## src/rtl/seg7_scan_mux.sv

```systemverilog
// seg7_scan_mux: time-multiplexed driver for NUM_DIGITS common-anode 7-segment
// digits. Shows one of NUM_CH hex channels, latched once per frame so a frame
// never mixes two values. Also supports freeze, leading-zero blanking and a
// dash pattern for an out-of-range channel selection.
module seg7_scan_mux #(
  parameter int NUM_DIGITS = 8,
  parameter int NUM_CH     = 4,
  parameter int SCAN_DIV   = 100000,
  parameter int SEL_W      = 2
) (
  input  logic                           Clk,
  input  logic                           Reset,
  input  logic [NUM_CH*NUM_DIGITS*4-1:0] ChanData,
  input  logic [SEL_W-1:0]               ChanSel,
  input  logic                           Freeze,
  input  logic                           BlankLZ,
  output logic [6:0]                     out7,
  output logic [NUM_DIGITS-1:0]          en_out,
  output logic                           FrameStart
);

  localparam int DW = NUM_DIGITS * 4;
  localparam int PW = $clog2(SCAN_DIV);
  localparam int IW = (NUM_DIGITS > 1) ? $clog2(NUM_DIGITS) : 1;

  localparam logic [PW-1:0] PRE_LAST = PW'(SCAN_DIV - 1);
  localparam logic [IW-1:0] IDX_LAST = IW'(NUM_DIGITS - 1);
  localparam logic [6:0]    SEG_DARK = 7'b1111111;
  localparam logic [6:0]    SEG_DASH = 7'b1111110;

  // S_DARK covers the first prescaler period after reset, where nothing is lit.
  typedef enum logic {S_DARK, S_SCAN} scan_state_t;

  scan_state_t       state;
  logic [PW-1:0]     prescaler;
  logic [IW-1:0]     idx;
  logic [DW-1:0]     snapshot;
  logic [SEL_W-1:0]  sel_q;

  logic              tick;
  logic [DW-1:0]     chan_slice;
  logic              sel_valid;
  logic [3:0]        nibble;
  logic              digit_lz;
  logic [NUM_DIGITS-1:0] lz_mask;
  logic              zero_run;
  logic [6:0]        seg_next;
  logic [NUM_DIGITS-1:0] en_next;

  // Active-low abcdefg pattern for one hex nibble.
  function automatic logic [6:0] decode(input logic [3:0] n);
    case (n)
      4'h0:    decode = 7'b0000001;
      4'h1:    decode = 7'b1001111;
      4'h2:    decode = 7'b0010010;
      4'h3:    decode = 7'b0000110;
      4'h4:    decode = 7'b1001100;
      4'h5:    decode = 7'b0100100;
      4'h6:    decode = 7'b0100000;
      4'h7:    decode = 7'b0001111;
      4'h8:    decode = 7'b0000000;
      4'h9:    decode = 7'b0000100;
      4'hA:    decode = 7'b0001000;
      4'hB:    decode = 7'b1100000;
      4'hC:    decode = 7'b0110001;
      4'hD:    decode = 7'b1000010;
      4'hE:    decode = 7'b0110000;
      default: decode = 7'b0111000;
    endcase
  endfunction

  assign tick = (prescaler == PRE_LAST);

  // Pick the live channel slice that a frame boundary would load.
  always_comb begin
    // NOTE: every always_comb output gets a default first so no path infers a latch.
    chan_slice = '0;
    for (int k = 0; k < NUM_CH; k++) begin
      if (ChanSel == SEL_W'(k)) chan_slice = ChanData[k*DW +: DW];
    end
  end

  // Registered selection is valid only if it names an existing channel.
  always_comb begin
    sel_valid = 1'b0;
    for (int k = 0; k < NUM_CH; k++) begin
      if (sel_q == SEL_W'(k)) sel_valid = 1'b1;
    end
  end

  // lz_mask[i] is set when snapshot nibbles NUM_DIGITS-1..i are all zero; digit 0 never blanks.
  always_comb begin
    zero_run = 1'b1;
    lz_mask  = '0;
    for (int i = NUM_DIGITS - 1; i >= 0; i--) begin
      zero_run   = zero_run & (snapshot[i*4 +: 4] == 4'h0);
      lz_mask[i] = zero_run;
    end
    lz_mask[0] = 1'b0;
  end

  // Current digit's nibble and blanking flag.
  always_comb begin
    nibble   = 4'h0;
    digit_lz = 1'b0;
    for (int i = 0; i < NUM_DIGITS; i++) begin
      if (idx == IW'(i)) begin
        nibble   = snapshot[i*4 +: 4];
        digit_lz = lz_mask[i];
      end
    end
  end

  // Segment pattern and enable vector for the current digit.
  always_comb begin
    seg_next = decode(nibble);
    if (!sel_valid)               seg_next = SEG_DASH;
    else if (BlankLZ && digit_lz) seg_next = SEG_DARK;
    en_next = ~(NUM_DIGITS'(1) << idx);
  end

  // Scan control: prescaler, digit index, frame-boundary snapshot and selection.
  always_ff @(posedge Clk) begin
    // NOTE: sequential state uses non-blocking assignments so every register samples pre-edge values.
    if (Reset) begin
      state      <= S_DARK;
      prescaler  <= '0;
      idx        <= '0;
      // NOTE: the snapshot is a plain register, not a memory, so it is reset like any other state.
      snapshot   <= '0;
      sel_q      <= '0;
      FrameStart <= 1'b0;
    end else begin
      FrameStart <= 1'b0;
      prescaler  <= tick ? '0 : prescaler + PW'(1);
      if (tick) begin
        if (state == S_DARK) begin
          state <= S_SCAN;
        end else if (idx == IDX_LAST) begin
          idx        <= '0;
          FrameStart <= 1'b1;
          if (!Freeze) begin
            sel_q    <= ChanSel;
            snapshot <= chan_slice;
          end
        end else begin
          idx <= idx + IW'(1);
        end
      end
    end
  end

  // Output register: dark until the first digit period starts, then follows idx by one cycle.
  always_ff @(posedge Clk) begin
    if (Reset || state == S_DARK) begin
      out7   <= SEG_DARK;
      en_out <= '1;
    end else begin
      out7   <= seg_next;
      en_out <= en_next;
    end
  end

endmodule

```

## config.mk

```make
export PLATFORM = asap7
export DESIGN_NAME = seg7_scan_mux
export DESIGN_NICKNAME = d
export VERILOG_FILES = /design/src/rtl/seg7_scan_mux.sv
export SDC_FILE = /design/constraint.sdc
export NUM_CORES = 1
export LEC_CHECK = 0
export BUFFER_PORTS_ARGS = -buffer_cell BUFx2_ASAP7_75t_R
export CORE_MARGIN = 3
export CORE_UTILIZATION = 49
export CORNER = BC
export DETAILED_ROUTE_END_ITERATION = 6
export HOLD_SLACK_MARGIN = 5.0
export PLACE_DENSITY = 0.9
export SLEW_MARGIN = 20
export SYNTH_ARGS = -nofsm -noshare
export SYNTH_HDL_FRONTEND = slang
export SYNTH_SLANG_ARGS = --single-unit
```

## constraint.sdc

```tcl
# times in ps, capacitances in fF
create_clock -name Clk -period 245 [get_ports Clk]
set_input_delay 61.25 -clock Clk [delete_from_list [all_inputs] [get_ports Clk]]
set_output_delay 61.25 -clock Clk [all_outputs]
set_load 5 [all_outputs]
```

# Word-level counts from Yosys, hierarchy flattened
# Memory sizes are Yosys's and may differ from the RTL's.
# Index checks and enable logic that the tools add are counted.
dict set report totals {
  register_bits 71
  input_bits 134
  wordCells 82
  out_inout_bits 16
  romBits 112
  n_memories 1
}
dict set report op_classes {
  muxes 27
  n_eq_ne 14
  n_reduce_logical 17
  add_sub_neg 2
  n_bitwise 11
  shift 1
}
# name words word_bits rd rd_clocked_by_memory_dff write_ports line
set mem_list {}
lappend mem_list {{(name not given)} 16 7 1 0 0 52} ;# case (n)
# operator n
set ops {}
lappend ops {{2-to-1 mux 32 bit} 4}
lappend ops {{2-to-1 mux 4 bit} 8}
lappend ops {{zero test 4 bit} 7}
lappend ops {{adder 17 x 1 -> 17 bit, second input constant} 1}
lappend ops {{equality test 17 bit, second input constant} 1}
lappend ops {{2-to-1 mux 1 bit} 14}
lappend ops {{equality test 3 bit, second input constant} 4}
lappend ops {{equality test 2 bit, second input constant} 4}
lappend ops {{inverter 8 bit} 1}
lappend ops {{left shift 1 x 3 -> 8 bit, first input constant} 1}
lappend ops {{AND 1 bit} 6}
lappend ops {{equality test 3 x 2 -> 1 bit, second input constant} 2}
lappend ops {{OR reduction 3 bit} 2}
lappend ops {{equality test 2 x 1 -> 1 bit, second input constant} 2}
lappend ops {{zero test 2 bit} 2}
lappend ops {{inverter 1 bit} 4}
lappend ops {{AND reduction 4 bit} 1}
lappend ops {{adder 3 x 1 -> 3 bit, second input constant} 1}
lappend ops {{equality test 3 x 1 -> 1 bit, second input constant} 1}
lappend ops {{zero test 3 bit} 1}
lappend ops {{2-to-1 mux 3 bit} 1}
lappend ops {{AND reduction 2 bit} 1}
lappend ops {{OR reduction 2 bit} 1}
lappend ops {{logical AND 1 bit} 1}
lappend ops {{logical OR 1 bit} 1}

# Longest topological paths before layout
dict set report depth {
  word_depth 17
  ltp_mapped 10
  depth_no_buf 7
}

# Least setup slack after synthesis
# OpenSTA, ideal clock, no wires.
dict set report synth_path {
  path_type {reg-to-reg}
  start {register prescaler[0]}
  end {register prescaler[16]}
  n_path_buf 0
  stages_incl_launch_ff 8
  t_required_ps 230.1
  setup_ps 14.9
  arrival_ps 267.1
  period_less_slack_ps 282.0
  path_slack_ps -37.0
  cell_sequence {DFFHQNx1 OR5x2 OR4x2 OR4x2 OR3x2 OR4x2 XOR2x2 AND2x4}
}
dict set report synth_between {
  elab_chain_len 2
  elab_cells_between_ends 3
}
# element line
set synth_rtl {}
lappend synth_rtl {{from (decl)} 35} ;# logic [PW-1:0] prescaler;
lappend synth_rtl {{from (signal assigned)} 135} ;# prescaler <= tick ? '0 : prescaler + PW'(1);
lappend synth_rtl {{branches (longest 2 deep; another with adder 17 x 1 -> 17 bit)} -}
# Parallel ways; which one is timed is not known.
# A chain may end at the register's enable or synchronous reset.

# Worst setup path after layout
dict set report layout_path {
  start {register prescaler[4]}
  end {register snapshot[25]}
}
dict set report layout_between {
  elab_chain_len 2
}
# element line
set layout_rtl {}
lappend layout_rtl {{equality test 17 bit} 72} ;# assign tick = (prescaler == PRE_LAST);
lappend layout_rtl {{AND reduction 4 bit (no source line)} -}
lappend layout_rtl {{to (signal assigned)} 144} ;# snapshot <= chan_slice;
lappend layout_rtl {{to (decl)} 37} ;# logic [DW-1:0] snapshot;
# Every way passes these cells.

==> run summary <==
status -> complete, but fails checks
failing checks -> negative setup slack
Setup violations, final -> 35
via count -> 5,833
Final Max Tran Viols -> 0
crit path time final -> 264 ps
CP Class -> register to register
later-pin clock latency in the skew report -> 46 ps
clk sinks -> 69
HP Start -> Reset
WP data arrival -> 298 ps
Yosys warnings -> 1
RR Endpoint -> snapshot[25]$_SDFFE_PP0P_
layout cell share with drive strength beyond 1 -> 48.4%
final wirelength -> 1830 um
Ports -> 150
Root Buffer -> BUFx4
Max-Cap Viols -> 0
syn_nets -> 734
Core ar. -> 133 um^2
commonest non-fill, non-tap cell in the layout -> BUFx2
die area -> 315 um^2
Tcrit/Tclk final -> 108%
CTS Buffer Depth -> 2
DRT Pass-1 Iters -> 4
clock network fraction of total power -> 31.7%
M2 wire length -> 522 um
placed cell count -> 828
switching power total -> 210 uW
Top delay family on crit path -> simple AND/OR/NAND/NOR gates
Synth Cell Area -> 67.7 um^2
Setup Skew -> 2.69 ps
most frequent cells in the layout -> 152 x BUFx2, 96 x INVx1, 81 x NAND2x1, 69 x DFFHQNx1, 68 x OA211x2
worst path cell trace -> OR5x2 -> OR4x1 -> OR4x1 -> OR4x2 -> BUFx3 -> OR3x1 -> OA21x2 -> NOR2x2
Hold Fails Final Rpt -> 0
Internal Power -> 634 uW
CTS tree -> done
DP Area -> 81.4 um^2
routability cong. -> 0.582
H-tree depth -> 3
vias in the first global route -> 5,652
Sw Share -> 24.9%
WP data required -> 279 ps
worst hold path type -> primary input to register
P&R area growth vs syn -> 25.2%
overflow left after global routing -> 0
HPWL after DPL -> 1490 um
CTS Hold Bufs -> 0
crit-path max FO -> 6
fmax -> 3780 MHz
Starting Density -> 50.9%
Worst path max stage delay -> 46 ps
reg2reg start -> prescaler[4]$_SDFF_PP0_
relative slew slack -> 55.8%
Seq/Total Area, Yosys -> 29.7%
Min-Delay Path Depth -> 2
Synth Register Bits -> 69
M3 wire len -> 763 um
Fin Setup TNS -> -582 ps
drt via density -> 6.80
clock slew at reported path FFs -> 16 ps
worst slack at placement -> -15.0 ps
row count -> 42
die height -> 17.8 um
Worst Tran Pin Value -> 141 ps
Synth cell types -> 34
CTS Buf Count -> 9
RSZ-0062 raised after global routing -> yes
die span in x -> 17.8 um
CP Launch Type -> register
min setup slack post-route -> -19.2 ps
Leak -> 59.8 nW
Post-DRT Antenna Nets -> 0
M4 Wirelength -> 367 um
largest net degree at the start of global routing -> 34
Mapped Cells -> 600
hold endpoint -> state$_SDFFE_PP0P_
n_diodes -> 0
final instance area -> 84.7 um^2
fillers -> 598
Comb power frac -> 17.9%
Avg Inst Size Synth -> 0.113 um^2
CP max-delay cell -> OR4x2
# DRC -> 0
Most common cell on crit path -> OR4x1
post-DR wirelength/cell -> 2.13 um
Post-Layout Cell Count -> 858
worst reg-to-reg path cell count -> 8
FF-to-FF setup slack -> -19 ps
part of the power in registers -> 50.4%
WP buf/inv -> 1
nets@finish -> 904
Detailed Route Iter0 Violations -> 258
gr usage total -> 6.83%
crit end category -> register
Pwr Density -> 9970 mW/mm^2
VDD IR max -> 4.05 mV
PortBufs -> 149
total power -> 845 uW
global-route wire length before repair -> 2810 um
[routing by layer]
| metal | vias to the layer above | share of wire (%) | global-route usage, % |
|---|---|---|---|
| M5 | 4 | 9.6 | 4.45 |
| M3 | 463 | 42 | 11.9 |
| M1 | 2356 | - | - |
| M6 | 0 | 0 | 0 |
| M2 | 2892 | 29 | 11.8 |
| M4 | 118 | 20 | 5.95 |
| M7 | - | 0 | 0 |
[state kept, by name, indices dropped and copies added (netlist names)]
signal and count:
state 1, en_out 8, FrameStart 1, snapshot 32
prescaler 17, idx 3, out7 7
[layout make-up]
| type | instances | area, um^2 | area share, % |
|---|---|---|---|
| tap | 84 | 2.45 | 2.89 |
| sequential | 69 | 20.1 | 23.7 |
| inverter | 96 | 4.20 | 4.96 |
| clock inverter | 1 | 0.0729 | 0.0860 |
| multi-input combinational | 392 | 40.2 | 47.4 |
| clock buffer | 14 | 1.37 | 1.62 |
| timing repair buffer | 202 | 16.3 | 19.3 |
[cells by family (layout without fill, tap and decap cells)]
| group | count (synthesis) | count (layout) | share of synthesized area [%] |
|---|---|---|---|
| and+or+nand+nor | 249 | 249 | 34.8 |
| DFF | 69 | 69 | 29.7 |
| xor gates and xnor gates | 8 | 8 | 1.90 |
| buffers and inverters | 139 | 313 | 11.2 |
| AOI/OAI and AO/OA | 134 | 134 | 22.2 |
| adders and majority gates | 1 | 1 | 0.194 |
[timing repair]
item	in CTS	in global routing
pin swaps	5	10
gates resized for setup	15	5
endpoints found under the setup margin	33	35
cloned	5	2
setup buffers	5	3
[worst register-to-register path, delay by kind of cell, from the launching register on]
| kind | cells | stage delay (ps) |
|---|---|---|
| and+or+nand+nor | 6 | 175 |
| AOI/OAI and AO/OA | 1 | 15 |
| buffers and inverters | 1 | 24 |
| DFF | 1 | 39 |
[how the worst max path moves through the flow]
stage | from | end | slack (ps) | cells past startpoint
CTS | prescaler[3]$_SDFF_PP0_ | snapshot[30]$_SDFFE_PP0P_ | -15 | 8
detailed placement | prescaler[4]$_SDFF_PP0_ | snapshot[16]$_SDFFE_PP0P_ | -15 | 8
floorplan | prescaler[0]$_SDFF_PP0_ | prescaler[16]$_SDFF_PP0_ | -31 | 7
finish | prescaler[4]$_SDFF_PP0_ | snapshot[25]$_SDFFE_PP0P_ | -19 | 8
global route | prescaler[2]$_SDFF_PP0_ | snapshot[23]$_SDFFE_PP0P_ | -25 | 8
global placement | prescaler[4]$_SDFF_PP0_ | prescaler[16]$_SDFF_PP0_ | -11 | 7
[stage by stage]
stage,util [%],hold slack [ps]
final,63.8,25.4
after global routing,63.8,23.0
after CTS,63.3,24.6
after detailed placement,61.3,40.0
after global placement,61.3,37.7
after floorplan,-,37.0
[synthesized netlist by cell type (all sizes together)]
cell    count  area (um^2)
AND2       13         1.20
AND3       22         1.92
AND4       10         1.02
AND5        1        0.117
AO21       11        0.962
AO221       4        0.583
AO32        1        0.117
AOI21       5        0.583
BUF        43         3.35
DFFHQN     69         20.1
INV        96         4.20
MAJ         1        0.131
NAND2      82         7.17
NAND3       1        0.160
NOR2       41         4.46
NOR3        1        0.160
OA21       34         3.47
OA211      68         7.93
OA33        1        0.146
OAI21       8        0.933
OAI22       2        0.292
OR2         8        0.787
OR3        53         4.74
OR4        16         1.69
OR5         1        0.131
XNOR2       4        0.642
XOR2        4        0.642
[power by group through the flow]
| stage | combinational, mW | clock [mW] | sequential [mW] |
|---|---|---|---|
| floorplan | 0.0894 | 0 | 0.442 |
| detailed placement | 0.150 | 0 | 0.441 |
| CTS | 0.150 | 0.268 | 0.426 |
| global placement | 0.148 | 0 | 0.441 |
| finish | 0.151 | 0.268 | 0.426 |
| global route | 0.158 | 0.280 | 0.426 |
Note: power is estimated with default switching activity, not from simulation.
